### config.mk
export PLATFORM = ihp-sg13g2
export DESIGN_NAME = sm2201_camac_cycle_controller
export DESIGN_NICKNAME = d
export VERILOG_FILES = /design/src/rtl/sm2201_camac_cycle_controller.sv
export SDC_FILE = /design/constraint.sdc
export NUM_CORES = 1
export LEC_CHECK = 0
export ABC_AREA = 1
export BUFFER_PORTS_ARGS = -buffer_cell sg13g2_buf_2
export CELL_PAD_IN_SITES_DETAIL_PLACEMENT = 1
export CELL_PAD_IN_SITES_GLOBAL_PLACEMENT = 2
export CORE_MARGIN = 20
export CORE_UTILIZATION = 34
export CTS_CLUSTER_DIAMETER = 80
export DETAILED_ROUTE_END_ITERATION = 12
export PLACE_DENSITY = 0.87
export SYNTH_ARGS = -nofsm -noshare
export SYNTH_HDL_FRONTEND = slang
export SYNTH_SLANG_ARGS = --single-unit
### constraint.sdc
create_clock -name isa_clk -period 1 [get_ports isa_clk]
set_clock_uncertainty 0.1 [all_clocks]
set_input_delay 0.05 -clock isa_clk [delete_from_list [all_inputs] [get_ports isa_clk]]
set_output_delay 0.05 -clock isa_clk [all_outputs]
set_load 0.01 [all_outputs]
### src/rtl/sm2201_camac_cycle_controller.sv
// rtl/sm2201_camac_cycle_controller.sv - SM2201 ISA-to-CAMAC dataway cycle controller (option macro: CAMAC_AUTOINC_EN)
module sm2201_camac_cycle_controller #(
  parameter logic [9:0] BASE_ADDR = 10'h300,
  parameter int         T_SETUP   = 2,
  parameter int         T_S1      = 3,
  parameter int         T_GAP     = 1,
  parameter int         T_S2      = 3,
  parameter int         MAX_WAIT  = 120
) (
  input  logic        isa_clk,
  input  logic        isa_reset,
  input  logic [9:0]  isa_addr,
  input  logic        isa_aen,
  input  logic        isa_ior,
  input  logic        isa_iow,
  input  logic [7:0]  isa_data_in,
  output logic [7:0]  isa_data_out,
  output logic        isa_data_oe,
  output logic        isa_chrdy,
  output logic        isa_irq,
  output logic [4:0]  camac_n,
  output logic [3:0]  camac_a,
  output logic [4:0]  camac_f,
  output logic [23:0] camac_wdata,
  input  logic [23:0] camac_rdata,
  input  logic        camac_x,
  input  logic        camac_q,
  input  logic        camac_lam,
  output logic        camac_b,
  output logic        camac_s1,
  output logic        camac_s2
);

  localparam int WW = $clog2(MAX_WAIT + 1);
  localparam logic [7:0] SETUP_LAST = 8'(T_SETUP - 1);
  localparam logic [7:0] S1_LAST    = 8'(T_S1 - 1);
  localparam logic [7:0] GAP_LAST   = 8'(T_GAP - 1);
  localparam logic [7:0] S2_LAST    = 8'(T_S2 - 1);
  localparam logic [WW-1:0] WAIT_MAX  = WW'(MAX_WAIT);
  localparam logic [WW-1:0] WAIT_LAST = WW'(MAX_WAIT - 1);

  typedef enum logic [2:0] {
    ST_IDLE, ST_SETUP, ST_S1, ST_GAP, ST_S2, ST_RELEASE
  } state_t;

  state_t      state;
  logic [7:0]  cnt;
  logic        sel;
  logic [2:0]  off;
  logic        busy;

  logic        iow_q, ior_q;
  logic        wr_sel, rd_sel, wr_go;
  logic [2:0]  wr_off, rd_off;
  logic [7:0]  wr_data;

  logic [7:0]  wd0, wd1, wd2;
  logic [4:0]  n_reg;
  logic [3:0]  a_reg;
  logic        irq_en;
  logic        x_reg, q_reg;
  logic [23:0] rdata_reg;

  logic        lam_s1, lam_s2, lam_s3;
  logic        lam_pending, lam_pend_nxt, irq_en_nxt;
  logic        timeout, overrun;
  logic [WW-1:0] wait_cnt;
  logic        wait_cond, wait_hit;
  logic        lam_rise, rd_clr, f_wr, ctl_wr;

  assign sel  = !isa_aen && (isa_addr[9:3] == BASE_ADDR[9:3]);
  assign off  = isa_addr[2:0];
  assign busy = (state != ST_IDLE);

  assign f_wr     = wr_go && (wr_off == 3'd5);
  assign ctl_wr   = wr_go && (wr_off == 3'd6);
  assign lam_rise = lam_s2 && !lam_s3;
  assign rd_clr   = rd_sel && (rd_off == 3'd5) && !ior_q && isa_ior;

  assign wait_cond = sel && (!isa_ior || !isa_iow) && ((off <= 3'd2) || (off == 3'd5)) && busy;
  assign wait_hit  = wait_cond && (wait_cnt == WAIT_LAST);
  assign isa_chrdy = !(wait_cond && (wait_cnt != WAIT_MAX));

  assign isa_data_oe = sel && !isa_ior;
  assign camac_wdata = {wd2, wd1, wd0};

  // Read mux straight off the live ISA address
  always_comb begin
    isa_data_out = 8'h00;
    case (off)
      3'd0: isa_data_out = rdata_reg[7:0];
      3'd1: isa_data_out = rdata_reg[15:8];
      3'd2: isa_data_out = rdata_reg[23:16];
      3'd3: isa_data_out = {3'b000, n_reg};
      3'd4: isa_data_out = {4'b0000, a_reg};
      3'd5: isa_data_out = {busy, x_reg, q_reg, lam_pending, timeout, overrun, 2'b00};
      3'd6: isa_data_out = {7'b0000000, irq_en};
      default: isa_data_out = 8'h00;
    endcase
  end

  // Next LAM/irq-enable state; a new LAM edge beats a simultaneous clear
  always_comb begin
    lam_pend_nxt = lam_pending;
    irq_en_nxt   = irq_en;
    if (ctl_wr) begin
      irq_en_nxt = wr_data[0];
      if (wr_data[1]) lam_pend_nxt = 1'b0;
    end
    if (lam_rise) lam_pend_nxt = 1'b1;
  end

  // Track ISA strobes; latch address/data while a strobe is low, flag the write one cycle after iow rises
  always_ff @(posedge isa_clk or negedge isa_reset) begin
    if (!isa_reset) begin
      iow_q   <= 1'b0;
      ior_q   <= 1'b0;
      wr_sel  <= 1'b0;
      rd_sel  <= 1'b0;
      wr_off  <= 3'd0;
      rd_off  <= 3'd0;
      wr_data <= 8'h00;
      wr_go   <= 1'b0;
    end else begin
      iow_q <= isa_iow;
      ior_q <= isa_ior;
      if (!isa_iow) begin
        wr_sel  <= sel;
        wr_off  <= off;
        wr_data <= isa_data_in;
      end
      if (!isa_ior) begin
        rd_sel <= sel;
        rd_off <= off;
      end
      wr_go <= wr_sel && !iow_q && isa_iow;
    end
  end

  // Staging registers written from ISA; A optionally steps at the end of each cycle
  always_ff @(posedge isa_clk or negedge isa_reset) begin
    if (!isa_reset) begin
      wd0   <= 8'h00;
      wd1   <= 8'h00;
      wd2   <= 8'h00;
      n_reg <= 5'd0;
      a_reg <= 4'd0;
    end else begin
      if (wr_go && (wr_off == 3'd0)) wd0 <= wr_data;
      if (wr_go && (wr_off == 3'd1)) wd1 <= wr_data;
      if (wr_go && (wr_off == 3'd2)) wd2 <= wr_data;
      if (wr_go && (wr_off == 3'd3)) n_reg <= wr_data[4:0];
      if (wr_go && (wr_off == 3'd4)) a_reg <= wr_data[3:0];
`ifdef CAMAC_AUTOINC_EN
      else if (state == ST_RELEASE) a_reg <= a_reg + 4'd1;
`endif
    end
  end

  // Dataway strobe sequencer; NAF frozen at start, X/Q/R sampled on the last S1 clock
  always_ff @(posedge isa_clk or negedge isa_reset) begin
    if (!isa_reset) begin
      state     <= ST_IDLE;
      cnt       <= 8'd0;
      camac_b   <= 1'b0;
      camac_s1  <= 1'b0;
      camac_s2  <= 1'b0;
      camac_n   <= 5'd0;
      camac_a   <= 4'd0;
      camac_f   <= 5'd0;
      x_reg     <= 1'b0;
      q_reg     <= 1'b0;
      rdata_reg <= 24'h000000;
    end else begin
      case (state)
        ST_IDLE: begin
          if (f_wr) begin
            state   <= ST_SETUP;
            cnt     <= 8'd0;
            camac_b <= 1'b1;
            camac_n <= n_reg;
            camac_a <= a_reg;
            camac_f <= wr_data[4:0];
          end
        end
        ST_SETUP: begin
          if (cnt == SETUP_LAST) begin
            state    <= ST_S1;
            cnt      <= 8'd0;
            camac_s1 <= 1'b1;
          end else cnt <= cnt + 8'd1;
        end
        ST_S1: begin
          if (cnt == S1_LAST) begin
            state    <= ST_GAP;
            cnt      <= 8'd0;
            camac_s1 <= 1'b0;
            x_reg    <= camac_x;
            q_reg    <= camac_q;
            if (camac_f < 5'd8) rdata_reg <= camac_rdata;
          end else cnt <= cnt + 8'd1;
        end
        ST_GAP: begin
          if (cnt == GAP_LAST) begin
            state    <= ST_S2;
            cnt      <= 8'd0;
            camac_s2 <= 1'b1;
          end else cnt <= cnt + 8'd1;
        end
        ST_S2: begin
          if (cnt == S2_LAST) begin
            state    <= ST_RELEASE;
            cnt      <= 8'd0;
            camac_s2 <= 1'b0;
          end else cnt <= cnt + 8'd1;
        end
        ST_RELEASE: begin
          state   <= ST_IDLE;
          camac_b <= 1'b0;
        end
        default: state <= ST_IDLE;
      endcase
    end
  end

  // LAM synchronizer, interrupt, wait-state watchdog and sticky error flags
  always_ff @(posedge isa_clk or negedge isa_reset) begin
    if (!isa_reset) begin
      lam_s1      <= 1'b0;
      lam_s2      <= 1'b0;
      lam_s3      <= 1'b0;
      lam_pending <= 1'b0;
      irq_en      <= 1'b0;
      isa_irq     <= 1'b0;
      timeout     <= 1'b0;
      overrun     <= 1'b0;
      wait_cnt    <= '0;
    end else begin
      lam_s1      <= camac_lam;
      lam_s2      <= lam_s1;
      lam_s3      <= lam_s2;
      lam_pending <= lam_pend_nxt;
      irq_en      <= irq_en_nxt;
      isa_irq     <= irq_en_nxt && lam_pend_nxt;
      if (!wait_cond) wait_cnt <= '0;
      else if (wait_cnt != WAIT_MAX) wait_cnt <= wait_cnt + 1'b1;
      if (wait_hit) timeout <= 1'b1;
      else if (rd_clr) timeout <= 1'b0;
      if (f_wr && busy) overrun <= 1'b1;
      else if (rd_clr) overrun <= 1'b0;
    end
  end

endmodule

---- Yosys cells after proc, flatten, opt, wreduce, memory -nomap -nowiden ----
Index checks and enable logic that the tools add are counted.
word-level totals
  output and inout bits ................... 52
  register bits after elaboration ......... 121
cells by class
  magnitude comparators ................... 2
  add/subtract/negate cells ............... 2
  muxes and demuxes ....................... 28
  equal/unequal tests ..................... 29
  reduce and logical (&&, ||, !) cells .... 51
operators by type and width
  kind                                                              number
  8-bit case mux with 7 select lines                                1
  8-bit 2-to-1 mux                                                  4
  8-bit case mux with 4 select lines                                1
  3-bit == test (second input constant)                             9
  1-bit logical AND                                                 22
  3-bit by 2-bit == test with 1-bit output (second input constant)  6
  3-bit 2-to-1 mux                                                  5
  3-bit case mux with 5 select lines                                1
  7-bit == test (second input constant)                             2
  7-bit 2-to-1 mux                                                  2
  1-bit 2-to-1 mux                                                  11
  2-bit != test (second input constant)                             5
  2-bit nonzero test                                                5
  3-bit by 1-bit == test with 1-bit output (second input constant)  3
  3-bit zero test                                                   3
  3-bit AND reduction                                               3
  8-bit by 1-bit adder with 8-bit output (second input constant)    1
  8-bit by 1-bit == test with 1-bit output (second input constant)  1
  8-bit by 2-bit == test with 1-bit output (second input constant)  1
  8-bit zero test                                                   1
  2-bit AND reduction                                               4
  7-bit by 1-bit adder with 7-bit output (second input constant)    1
  1-bit zero test                                                   7
  7-bit != test (second input constant)                             1
  9 further kinds                                                   12

---- Logic depth before layout (Yosys ltp) ----
Gate-level depths: netlist of run 1.
  word-level depth ........................ 7
  gate-level depth with buffers ........... 10
  gate-level depth less buffers ........... 10

---- Worst setup path after synthesis of run 1 ----
OpenSTA, ideal clock, no wires.
  path kind ............................... register -> register
  start point ............................. register cnt[6]
  end point ............................... register rdata_reg[17]
  stages on the path, launching flop included .. 10
  buffers on the path ..................... 2
  clock period less this slack ............ 1.118 ns
  data arrival time ....................... 0.900 ns
  path slack .............................. -0.118 ns
  setup time .............................. 0.118 ns
  cells stage by stage .................... dfrbpq_1 -> nor2_2 -> nand2_2 -> nor2b_2 -> nand2_2 -> nor2_2 -> nand2_2 -> buf_8 -> buf_16 -> mux2_1
on the way
  longest elaborated chain between the ends .. 2
ends and longest elaborated chain
  element                                   line  RTL
  start, declared                           47    logic [7:0] cnt;
  start signal, assigned                    191   end else cnt <= cnt + 8'd1;
  start signal, assigned                    201   end else cnt <= cnt + 8'd1;
  start signal, assigned                    208   end else cnt <= cnt + 8'd1;
  8-bit by 2-bit == test with 1-bit output  194   if (cnt == S1_LAST) begin
  3-bit AND reduction (no source line)      n/a
  end signal, assigned                      200   if (camac_f < 5'd8) rdata_reg <= camac_rdata;
  end, declared                             62    logic [23:0] rdata_reg;
Every way passes these cells.
A chain may end at the register's enable or synchronous reset.

---- Worst setup path in the final report of run 1 ----
  start point ............................. register state[0]
  end point ............................... output port isa_chrdy
on the way
  longest elaborated chain between the ends .. 4
ends and longest elaborated chain
  element                 line  RTL
  start, declared         46    state_t state;
  start signal, assigned  163   state <= ST_IDLE;
  start signal, assigned  178   state <= ST_SETUP;
  start signal, assigned  188   state <= ST_S1;
  3-bit nonzero test      73    assign busy = (state != ST_IDLE);
  1-bit logical AND       80    assign wait_cond = sel && (!isa_ior || !isa_iow) && ((off <= 3'd2) || (off == 3'd5)) && busy;
  1-bit logical AND       82    assign isa_chrdy = !(wait_cond && (wait_cnt != WAIT_MAX));
  1-bit zero test         82
  end, declared           19    output logic isa_chrdy,
Every way passes these cells.

==> reports/results.ini, run 1 <==
[outcome]
run_status=finished with violations
violations=max-fanout violations, negative setup slack

[sta]
hold_violations=0
finalWorstSetupSlack_ns=-0.2782
worst_pin_slew_ns=0.2461
slew_viol_final=0
fmax_mhz=782.3
max_slew_margin=0.9018
final.setup.tns_ns=-9.882
finalCriticalPeriod_ns=1.278
drv_fanout=1
min_period_over_period=1.278
rsz0062_at_grt=yes
setup_violations=77

[power]
p_sw_mw=3.782
p_leak_nw=872.5
intPower_mw=14.10
seqPwrFrac=0.453
switching_share=0.2115
ir_drop_mv=10.41
clock_power_share=0.376
powerDensity_nw_per_um2=1208
combPwrFrac=0.171

[finish]
final_common_cell=buf_2
layout_common_cells=buf_2, buf_1, dfrbpq_1, nand2_1, o21ai_1
multi_input_area_sq_um=3395
area_delta_synth_final_pct=51.68
drive_above_1_share=0.3625
largest_register_ffs=24
antenna_cells=0
finalNetCount=935
final_cells=891
fillers=1822
seqCellArea_sq_um=5973

[synth]
synth_cell_type_count=31
synth_ff_type=dfrbpq_1
synth_seq_area_share=0.6074
yosysWarnings=1
synthCells=534
avgSynthCellArea_sq_um=18.28
ys_seq_elements=121
netlist_area_sq_um=9760
synth_fp_nets=584

[worst_setup_path]
path_max_fanout=2
path_class=reg -> out
end_kind=output pin
path_cells=nor3_2, inv_2, o21ai_1, nor2_2, buf_2, nand2_2, buf_8
crit_required_ns=0.85
startpoint_type=register
crit_slowest_cell=dfrbpq_2
max_stage_delay_ns=0.18
cp.arrival_ns=1.13

[placed_design]
hpwl_mm=17.87
dp.cells=745
place_congestion=0.5540
post-place-ws_ns=-0.2263
portBuffers=101

[die]
core_sq_um=28100
rows=44
dieArea_sq_um=43860
die_x_um=209.4
die_y_um=209.4
num_tap_cells=0
pin_count=102
initial_core_util=0.3473

[clock_network]
clk-insertion-delay-late_ns=0.37
cts_tree=built
cts-root-buf=buf_8
clk_pin_slew_worst_paths_ns=0.02
cts_buffer_depth=3
ctsHtreeMaxLevel=5
cts_buffers=49
cts_sinks=121

[job]
drv_cap=0

[detailed_routing]
wl_metal3_mm=10.46
route.detailed.drc=0
drtAntennaViolNets=0
drt-total-wl_mm=26.32
via_count=5028
vias_per_cell=5.643
wire_per_inst_um=29.54
wl_metal2_mm=15.10
dr.first_iter.drc_count=302
dr.pass1.iters=4
dr_wl_metal4_um=766

[global_routing]
grt_max_degree=17
gr-total-overflow=0
grt_pass1_wl_mm=39.12
antenna_found_initial=0
grt_usage=0.07817
grt_pass1_vias=5337

[worst_hold_path]
hold_class=in -> reg

[power groups by stage]
stage	clock [mW]	combinational (mW)	sequential (mW)
final	6.73	3.06	8.09
after global routing	7.06	3.34	8.16
after CTS	6.76	2.88	8.04
after detailed placement	0	2.30	8.07
after global placement	0	2.19	8.05
after floorplan	0	1.38	7.97
[critical path, delay by kind of cell (launching register included)]
family / cells / cell delay, ns
buf+inv: 3 / 0.24
simple gates: 3 / 0.25
compound gates: 1 / 0.08
flops: 1 / 0.18
[logic make-up (layout without fill, tap and decap cells)]
group	Yosys count	after routing	synth area share
XOR/XNOR	2	2	0.002975
multiplexers	33	33	0.06247
AND/OR/NAND/NOR	205	205	0.1722
buffers and inverters	78	435	0.06451
AO/OA/AOI/OAI	95	95	0.09050
flip-flops	121	121	0.6074
[cells in the mapped netlist (all sizes together) (3+ instances only)]
library cell / count / area (sq um)
buf: 22 / 313.9
nand4: 4 / 43.55
nand3: 21 / 190.5
nor2: 47 / 362.9
o21ai: 67 / 607.8
nor3: 16 / 166.9
nor2b: 3 / 30.84
nand2b: 5 / 50.80
a21oi: 16 / 145.2
a22oi: 12 / 130.2
mux2: 33 / 609.6
inv: 56 / 315.7
nand2: 104 / 776.6
dfrbpq: 121 / 5928
[final timing paths]
path                                       from                       end  slack, ns  cells after the start
max reg2reg                state[2]$_DFFE_PN0P_  rdata_reg[3]$_DFFE_PN0P_      -0.23                      9
max in group asynchronous             isa_reset  rdata_reg[2]$_DFFE_PN0P_       0.18                      4
min                                   camac_lam          lam_s1$_DFF_PN0_       0.06                      2
max                        state[0]$_DFFE_PN0P_                 isa_chrdy      -0.28                      7
min in group asynchronous             isa_reset      state[2]$_DFFE_PN0P_       0.19                      2
min reg2reg                    lam_s1$_DFF_PN0_          lam_s2$_DFF_PN0_       0.09                      0
[through the flow]
step | hold slack (ns) | util | cell area [sq um] | power (mW)
floorplan | -0.01777 | - | 9809 | 9.350
global placement | 0.04249 | 0.4118 | 11570 | 10.24
detailed placement | 0.04802 | 0.4118 | 11570 | 10.36
CTS | 0.04218 | 0.5154 | 14480 | 17.68
global route | 0.03715 | 0.5268 | 14800 | 18.56
finish | 0.05918 | 0.5268 | 14800 | 17.88
[cell type report]
type                            instances  area share
Sequential cell                       121      0.4035
Clock inverter                          7    0.002574
Multi-Input combinational cell        335      0.2293
Inverter                               56     0.02353
Timing Repair Buffer                  322      0.2390
Clock buffer                           50      0.1021
[routing by layer]
metal,share of wire,up-vias,track usage
Metal5,0,-,0
Metal4,0.029,0,0
Metal2,0.57,2353,0.2101
Metal3,0.40,102,0.1137
Metal1,-,2573,-
[repair_timing]
action	4_1_cts	5_1_grt
gates resized for setup	72	55
hold buffers	51	5
setup buffers	89	10
hold endpoints to repair	54	14
pin swaps	25	15
endpoints found under the setup margin	98	106
Note: power is estimated with default switching activity, not from simulation.
==> run 2: changes to the inputs <==
- PLACE_DENSITY: 0.87 -> 0.77
==> run 2 against run 1 <==
  * The run still ends with max-fanout violations, negative setup slack unresolved
  * Cell area is 0.26% higher
  * Power is 0.60% lower
  * Sequential power hardly changed
  * First-iteration DRC count is 40% lower
  * Highest routed layer unchanged
==> reports/results.ini, run 2 (synthesis results as in run 1) <==
[die]
die_y_um=209.4  ; unchanged
rows=44  ; unchanged
core_sq_um=28100  ; unchanged
num_tap_cells=0  ; unchanged
initial_core_util=0.3473  ; unchanged
die_x_um=209.4  ; unchanged
pin_count=102  ; unchanged
dieArea_sq_um=43860  ; unchanged

[sta]
finalWorstSetupSlack_ns=-0.2781  ; was -0.2782 ns
fmax_mhz=782.4  ; was 782.3 MHz
setup_violations=84  ; was 77
rsz0062_at_grt=yes  ; unchanged
finalCriticalPeriod_ns=1.278  ; about the same
drv_fanout=1  ; unchanged
worst_pin_slew_ns=0.2620  ; was 0.2461 ns
hold_violations=0  ; unchanged
slew_viol_final=0  ; unchanged
max_slew_margin=0.8955  ; was 0.9018
min_period_over_period=1.278  ; about the same

[finish]
antenna_cells=0  ; unchanged
final_common_cell=buf_2  ; unchanged
drive_above_1_share=0.3668  ; was 0.3625
post-route-util=0.5282  ; was 0.5268
layout_common_cells=buf_2, buf_1, dfrbpq_1, nand2_1, o21ai_1  ; unchanged
finalNetCount=929  ; was 935
largest_register_ffs=24  ; unchanged
area_delta_synth_final_pct=52.07  ; was 51.68%

[clock_network]
ctsHtreeMaxLevel=5  ; unchanged
clk-insertion-delay-late_ns=0.36  ; was 0.37 ns
cts_tree=built  ; unchanged
cts_buffer_depth=3  ; unchanged
cts_buffers=49  ; unchanged
cts-root-buf=buf_8  ; unchanged
cts_sinks=121  ; unchanged
clk_pin_slew_worst_paths_ns=0.02  ; about the same

[worst_setup_path]
startpoint_type=register  ; unchanged
path_max_fanout=4  ; was 2
r2r_slack_ns=-0.28  ; was -0.23 ns
crit-reg2reg-launch=state[1]$_DFFE_PN0P_  ; was state[2]$_DFFE_PN0P_
cp.arrival_ns=1.42  ; was 1.13 ns
path_class=reg -> reg  ; was reg -> out
crit_required_ns=1.14  ; was 0.85 ns
worst_r2r_endpoint=cnt[4]$_DFFE_PN0P_  ; was rdata_reg[3]$_DFFE_PN0P_
r2r.worst_path.cells=9  ; unchanged
end_kind=register  ; was output pin

[detailed_routing]
dr.pass1.iters=4  ; unchanged
drt-total-wl_mm=24.42  ; was 26.32 mm
via_count=4889  ; was 5,028
drtAntennaViolNets=0  ; unchanged
route.detailed.drc=0  ; unchanged
wire_per_inst_um=27.56  ; was 29.54 um
vias_per_cell=5.518  ; was 5.643
dr.first_iter.drc_count=180  ; was 302

[worst_hold_path]
min_delay_path_depth=7  ; was 2
hold_class=in -> reg  ; unchanged
holdPathEnd=wait_cnt[0]$_DFFE_PN0P_  ; was lam_s1$_DFF_PN0_
hp-start=isa_iow  ; was camac_lam

[power]
ir_drop_mv=15.38  ; was 10.41 mV
powerDensity_nw_per_um2=1198  ; was 1208 nW/um^2
p_leak_nw=874.3  ; was 872.5 nW
power_mw=17.77  ; was 17.88 mW

[placed_design]
portBuffers=101  ; unchanged
hpwl_mm=17.25  ; was 17.87 mm
place_congestion=0.5515  ; was 0.5540

[job]
drv_cap=0  ; unchanged

[global_routing]
grt_max_degree=17  ; unchanged
grt_pass1_vias=5360  ; was 5,337
grt_pass1_wl_mm=36.97  ; was 39.12 mm
antenna_found_initial=0  ; unchanged
grtUsagemetal2=0.1897  ; was 0.2101
grt_usage=0.07273  ; was 0.07817
grtUsagemetal4=0  ; unchanged
busiest_layer=Metal2  ; unchanged
gr-total-overflow=0  ; unchanged
use_metal3=0.1103  ; was 0.1137

[outcome]
violations=max-fanout violations, negative setup slack  ; unchanged
run_status=finished with violations  ; unchanged

## run 2: cell count changes in the layout (fill, tap and decap cells not counted), moves of 3 or more
cell	change
buf_4	-4
buf_8	+3
dlygate4sd3_1	-3
inv_1	+3
## run 2: layer usage
metal / up-vias / wire, um
Metal5: - / 0
Metal4: 0 / 212
Metal3: 44 / 9876
Metal2: 2288 / 14330
Metal1: 2557 / -
## run 2: report_power, final
part	switching, mW	internal (mW)	total (mW)
Sequential	0.325	7.74	8.07
Clock	1.89	4.77	6.67
Combinational	1.46	1.58	3.04
## run 2: critical path: stages, from the launching register on
cell	delay (ns)
dfrbpq_2	0.18
buf_1	0.08
buf_2	0.09
buf_8	0.08
o21ai_1	0.15
nand2_2	0.13
buf_8	0.11
nor3_2	0.11
nor2_1	0.06
nor2_1	0.06
## run 2: repair_timing
item,in CTS,in global routing
hold endpoints to repair,56,6
cloned,0,0
pin swaps,25,24
hold buffers,49,4
setup endpoints to repair,91,106
resized for setup,79,59
setup buffers,35,20
## run 2: worst max path at each step
stage / end / from / slack [ns]
CTS: isa_chrdy / state[2]$_DFFE_PN0P_ / -0.29
detailed placement: state[0]$_DFFE_PN0P_ / cnt[7]$_DFFE_PN0P_ / -0.17
global route: rdata_reg[9]$_DFFE_PN0P_ / state[1]$_DFFE_PN0P_ / -0.37
global placement: cnt[7]$_DFFE_PN0P_ / state[0]$_DFFE_PN0P_ / -0.13
finish: cnt[4]$_DFFE_PN0P_ / state[1]$_DFFE_PN0P_ / -0.28
floorplan: rdata_reg[17]$_DFFE_PN0P_ / cnt[6]$_DFFE_PN0P_ / -0.11
## run 2: layout make-up
type                       count  area, sq um
clock buffer                  51         1519
clock inverter                 7        38.10
fill                        1814        13260
inverter                      56        339.3
multi-input combinational    335         3409
sequential                   121         5975
timing repair buffer         316         3562
## run 2: per-stage QoR
step | setup TNS, ns | area, sq um | hold slack, ns | std cells | setup WS (ns)
final | -12.76 | 14840 | 0.04203 | 886 | -0.2781
after global routing | -19.94 | 14840 | 0.03234 | 886 | -0.3726
after CTS | -9.635 | 14420 | 0.01358 | 872 | -0.2948
after detailed placement | -7.465 | 11440 | 0.04581 | 733 | -0.1715
after global placement | -5.687 | 11440 | 0.04265 | 733 | -0.1278
after floorplan | -2.500 | 9809 | -0.01777 | 534 | -0.1054
==> run 3: changes to the inputs <==
- ABC_CLOCK_PERIOD_IN_PS: unset -> 1000
- CTS_BUF_LIST: unset -> sg13g2_buf_16
==> run 3 against run 2 <==
  * The flow finishes with violations (negative hold slack, max-fanout violations, negative setup slack)
  * Register-to-register slack improved by 0.04 ns
  * Sequential share of layout area decreased by 0.90 points
  * Fmax up 3.1%
  * Routed wire length increased by 4.4%
  * First-iteration DRC count rose by 8.9%
  * Sequential cell count did not move
  * Power is 15% higher
  * Highest routed layer is now Metal5
==> reports/results.ini, run 3 (synthesis results as in run 1) <==
[detailed_routing]
drtAntennaViolNets=0  ; unchanged
dr.pass1.iters=4  ; unchanged
dr_wl_metal4_um=311  ; was 212 um
route.detailed.drc=0  ; unchanged
vias_per_cell=5.612  ; was 5.518
drt-total-wl_mm=25.50  ; was 24.42 mm
via_count=4854  ; was 4,889
wl_metal2_mm=15.02  ; was 14.33 mm
wire_per_inst_um=29.48  ; was 27.56 um
dr.first_iter.drc_count=196  ; was 180
wl_metal3_mm=10.16  ; was 9.876 mm

[worst_setup_path]
worst_r2r_endpoint=camac_s2$_DFFE_PN0P_  ; was cnt[4]$_DFFE_PN0P_
path_max_fanout=4  ; unchanged
path_class=reg -> reg  ; unchanged
r2r_slack_ns=-0.24  ; was -0.28 ns
startpoint_type=register  ; unchanged
end_kind=register  ; unchanged
startpoint=cnt[7]$_DFFE_PN0P_  ; was state[1]$_DFFE_PN0P_
crit-reg2reg-launch=cnt[7]$_DFFE_PN0P_  ; was state[1]$_DFFE_PN0P_
crit_required_ns=1.07  ; was 1.14 ns
cp.arrival_ns=1.31  ; was 1.42 ns
r2r.worst_path.cells=12  ; was 9

[power]
p_leak_nw=872.4  ; was 874.3 nW
switching_share=0.2025  ; was 0.2069
combPwrFrac=0.138  ; was 0.171
power_mw=20.35  ; was 17.77 mW
powerDensity_nw_per_um2=1345  ; was 1198 nW/um^2
intPower_mw=16.23  ; was 14.10 mW
clock_power_share=0.465  ; was 0.375
ir_drop_mv=14.92  ; was 15.38 mV
p_sw_mw=4.122  ; was 3.677 mW
seqPwrFrac=0.397  ; was 0.454

[die]
die_x_um=209.4  ; unchanged
num_tap_cells=0  ; unchanged
dieArea_sq_um=43860  ; unchanged
initial_core_util=0.3473  ; unchanged
core_sq_um=28100  ; unchanged
die_y_um=209.4  ; unchanged
pin_count=102  ; unchanged
rows=44  ; unchanged

[finish]
largest_register_ffs=24  ; unchanged
area_delta_synth_final_pct=54.99  ; was 52.07%
drive_above_1_share=0.3526  ; was 0.3668
final_common_cell=buf_2  ; unchanged
post-route-util=0.5383  ; was 0.5282
final_cells=865  ; was 886
finalNetCount=908  ; was 929
layout_common_cells=buf_2, dfrbpq_1, buf_1, nand2_1, o21ai_1  ; was buf_2, buf_1, dfrbpq_1, nand2_1, o21ai_1
antenna_cells=0  ; unchanged

[placed_design]
portBuffers=101  ; unchanged
place_congestion=0.5515  ; unchanged
hpwl_mm=17.25  ; unchanged
dp.cells=733  ; unchanged
post-place-ws_ns=-0.1715  ; unchanged

[global_routing]
grt_pass1_wl_mm=37.23  ; was 36.97 mm
grt_max_degree=17  ; unchanged
antenna_found_initial=0  ; unchanged
grt_pass1_vias=5279  ; was 5,360
gr-total-overflow=0  ; unchanged
grt_usage=0.07422  ; was 0.07273

[clock_network]
cts-root-buf=buf_16  ; was buf_8
clk-insertion-delay-late_ns=0.29  ; was 0.36 ns
cts_buffers=49  ; unchanged
ctsHtreeMaxLevel=5  ; unchanged
clk_pin_slew_worst_paths_ns=0.02  ; about the same
cts_sinks=121  ; unchanged
cts_buffer_depth=3  ; unchanged
cts_tree=built  ; unchanged

[sta]
holdWs_ns=-0.003870  ; was 0.04203 ns
drv_fanout=1  ; unchanged
finalCriticalPeriod_ns=1.239  ; was 1.278 ns
fmax_mhz=807.0  ; was 782.4 MHz
min_period_over_period=1.239  ; was 1.278
slew_viol_final=0  ; unchanged
max_slew_margin=0.8949  ; was 0.8955
rsz0062_at_grt=yes  ; unchanged
finalWorstSetupSlack_ns=-0.2392  ; was -0.2781 ns
hold_violations=2  ; was 0
worst_pin_slew_ns=0.2636  ; was 0.2620 ns
setup_violations=66  ; was 84

[worst_hold_path]
min_delay_path_depth=6  ; was 7
holdPathEnd=wr_sel$_DFFE_PN0N_  ; was wait_cnt[0]$_DFFE_PN0P_
hp-start=isa_addr[8]  ; was isa_iow
hold_class=in -> reg  ; unchanged

[outcome]
violations=negative hold slack, max-fanout violations, negative setup slack  ; was max-fanout violations, negative setup slack
run_status=finished with violations  ; unchanged

[job]
drv_cap=0  ; unchanged

## run 3: changes by cell type in the layout (fill, tap and decap cells not counted), moves of 5 or more
cell,change
buf_1,-6
dlygate4sd3_1,-8
dfrbpq_2,-12
nand2_2,-5
buf_16,+33
nand2_1,+5
buf_8,-47
dfrbpq_1,+12
## run 3: critical path, stage by stage, from the launching register on
cell      delay (ns)
dfrbpq_2        0.18
nor2_2          0.07
nand2_2         0.07
nor2b_2         0.06
nand2_2         0.07
buf_1           0.08
buf_2           0.08
buf_8           0.08
nand2_2         0.04
nand2_2         0.06
buf_1           0.07
o21ai_1         0.11
o21ai_1         0.06
## run 3: routing by layer
metal,up-vias,GRT usage,share of wire
Metal1,2522,-,-
Metal2,2286,0.1960,0.59
Metal3,44,0.1100,0.40
Metal4,2,0.0008037,0.012
Metal5,-,0,0.00016
## run 3: repair_timing
item,in CTS,in global routing
setup endpoints to repair,88,83
pin swaps,18,38
gates resized for setup,46,62
hold endpoints to repair,48,0
cloned,0,0
setup buffers,18,23
hold buffers,43,0
## run 3: area by class of cell
class / instances / area [sq um]
fillers: 1776 / 12970
flip-flops and latches: 121 / 5953
inverters: 56 / 352.0
repair buffers: 295 / 3133
clock inverters: 9 / 48.99
multi-input cells: 335 / 3417
clock buffers: 49 / 2223
## run 3: worst max path at each step
stage / endpoint / slack, ns / depth (start not counted)
3_3_place_gp: cnt[7]$_DFFE_PN0P_ / -0.13 / 7
4_1_cts: isa_data_out[7] / -0.26 / 6
2_1_floorplan: rdata_reg[17]$_DFFE_PN0P_ / -0.11 / 9
5_1_grt: rdata_reg[21]$_DFFE_PN0P_ / -0.34 / 8
6_report: camac_s2$_DFFE_PN0P_ / -0.24 / 12
3_5_place_dp: state[0]$_DFFE_PN0P_ / -0.17 / 10
## run 3: through the flow
stage,cell area (sq um),setup TNS (ns)
floorplan,9809,-2.500
global placement,11440,-5.687
detailed placement,11440,-7.465
CTS,14710,-10.03
global route,15130,-17.21
finish,15130,-10.40
## run 3: power groups by stage
stage / logic, mW / clock network, mW / registers, mW
floorplan: 1.38 / 0 / 7.97
global placement: 2.16 / 0 / 8.03
detailed placement: 2.23 / 0 / 8.06
CTS: 2.57 / 9.47 / 8.06
global route: 3.10 / 9.78 / 8.14
finish: 2.81 / 9.46 / 8.08
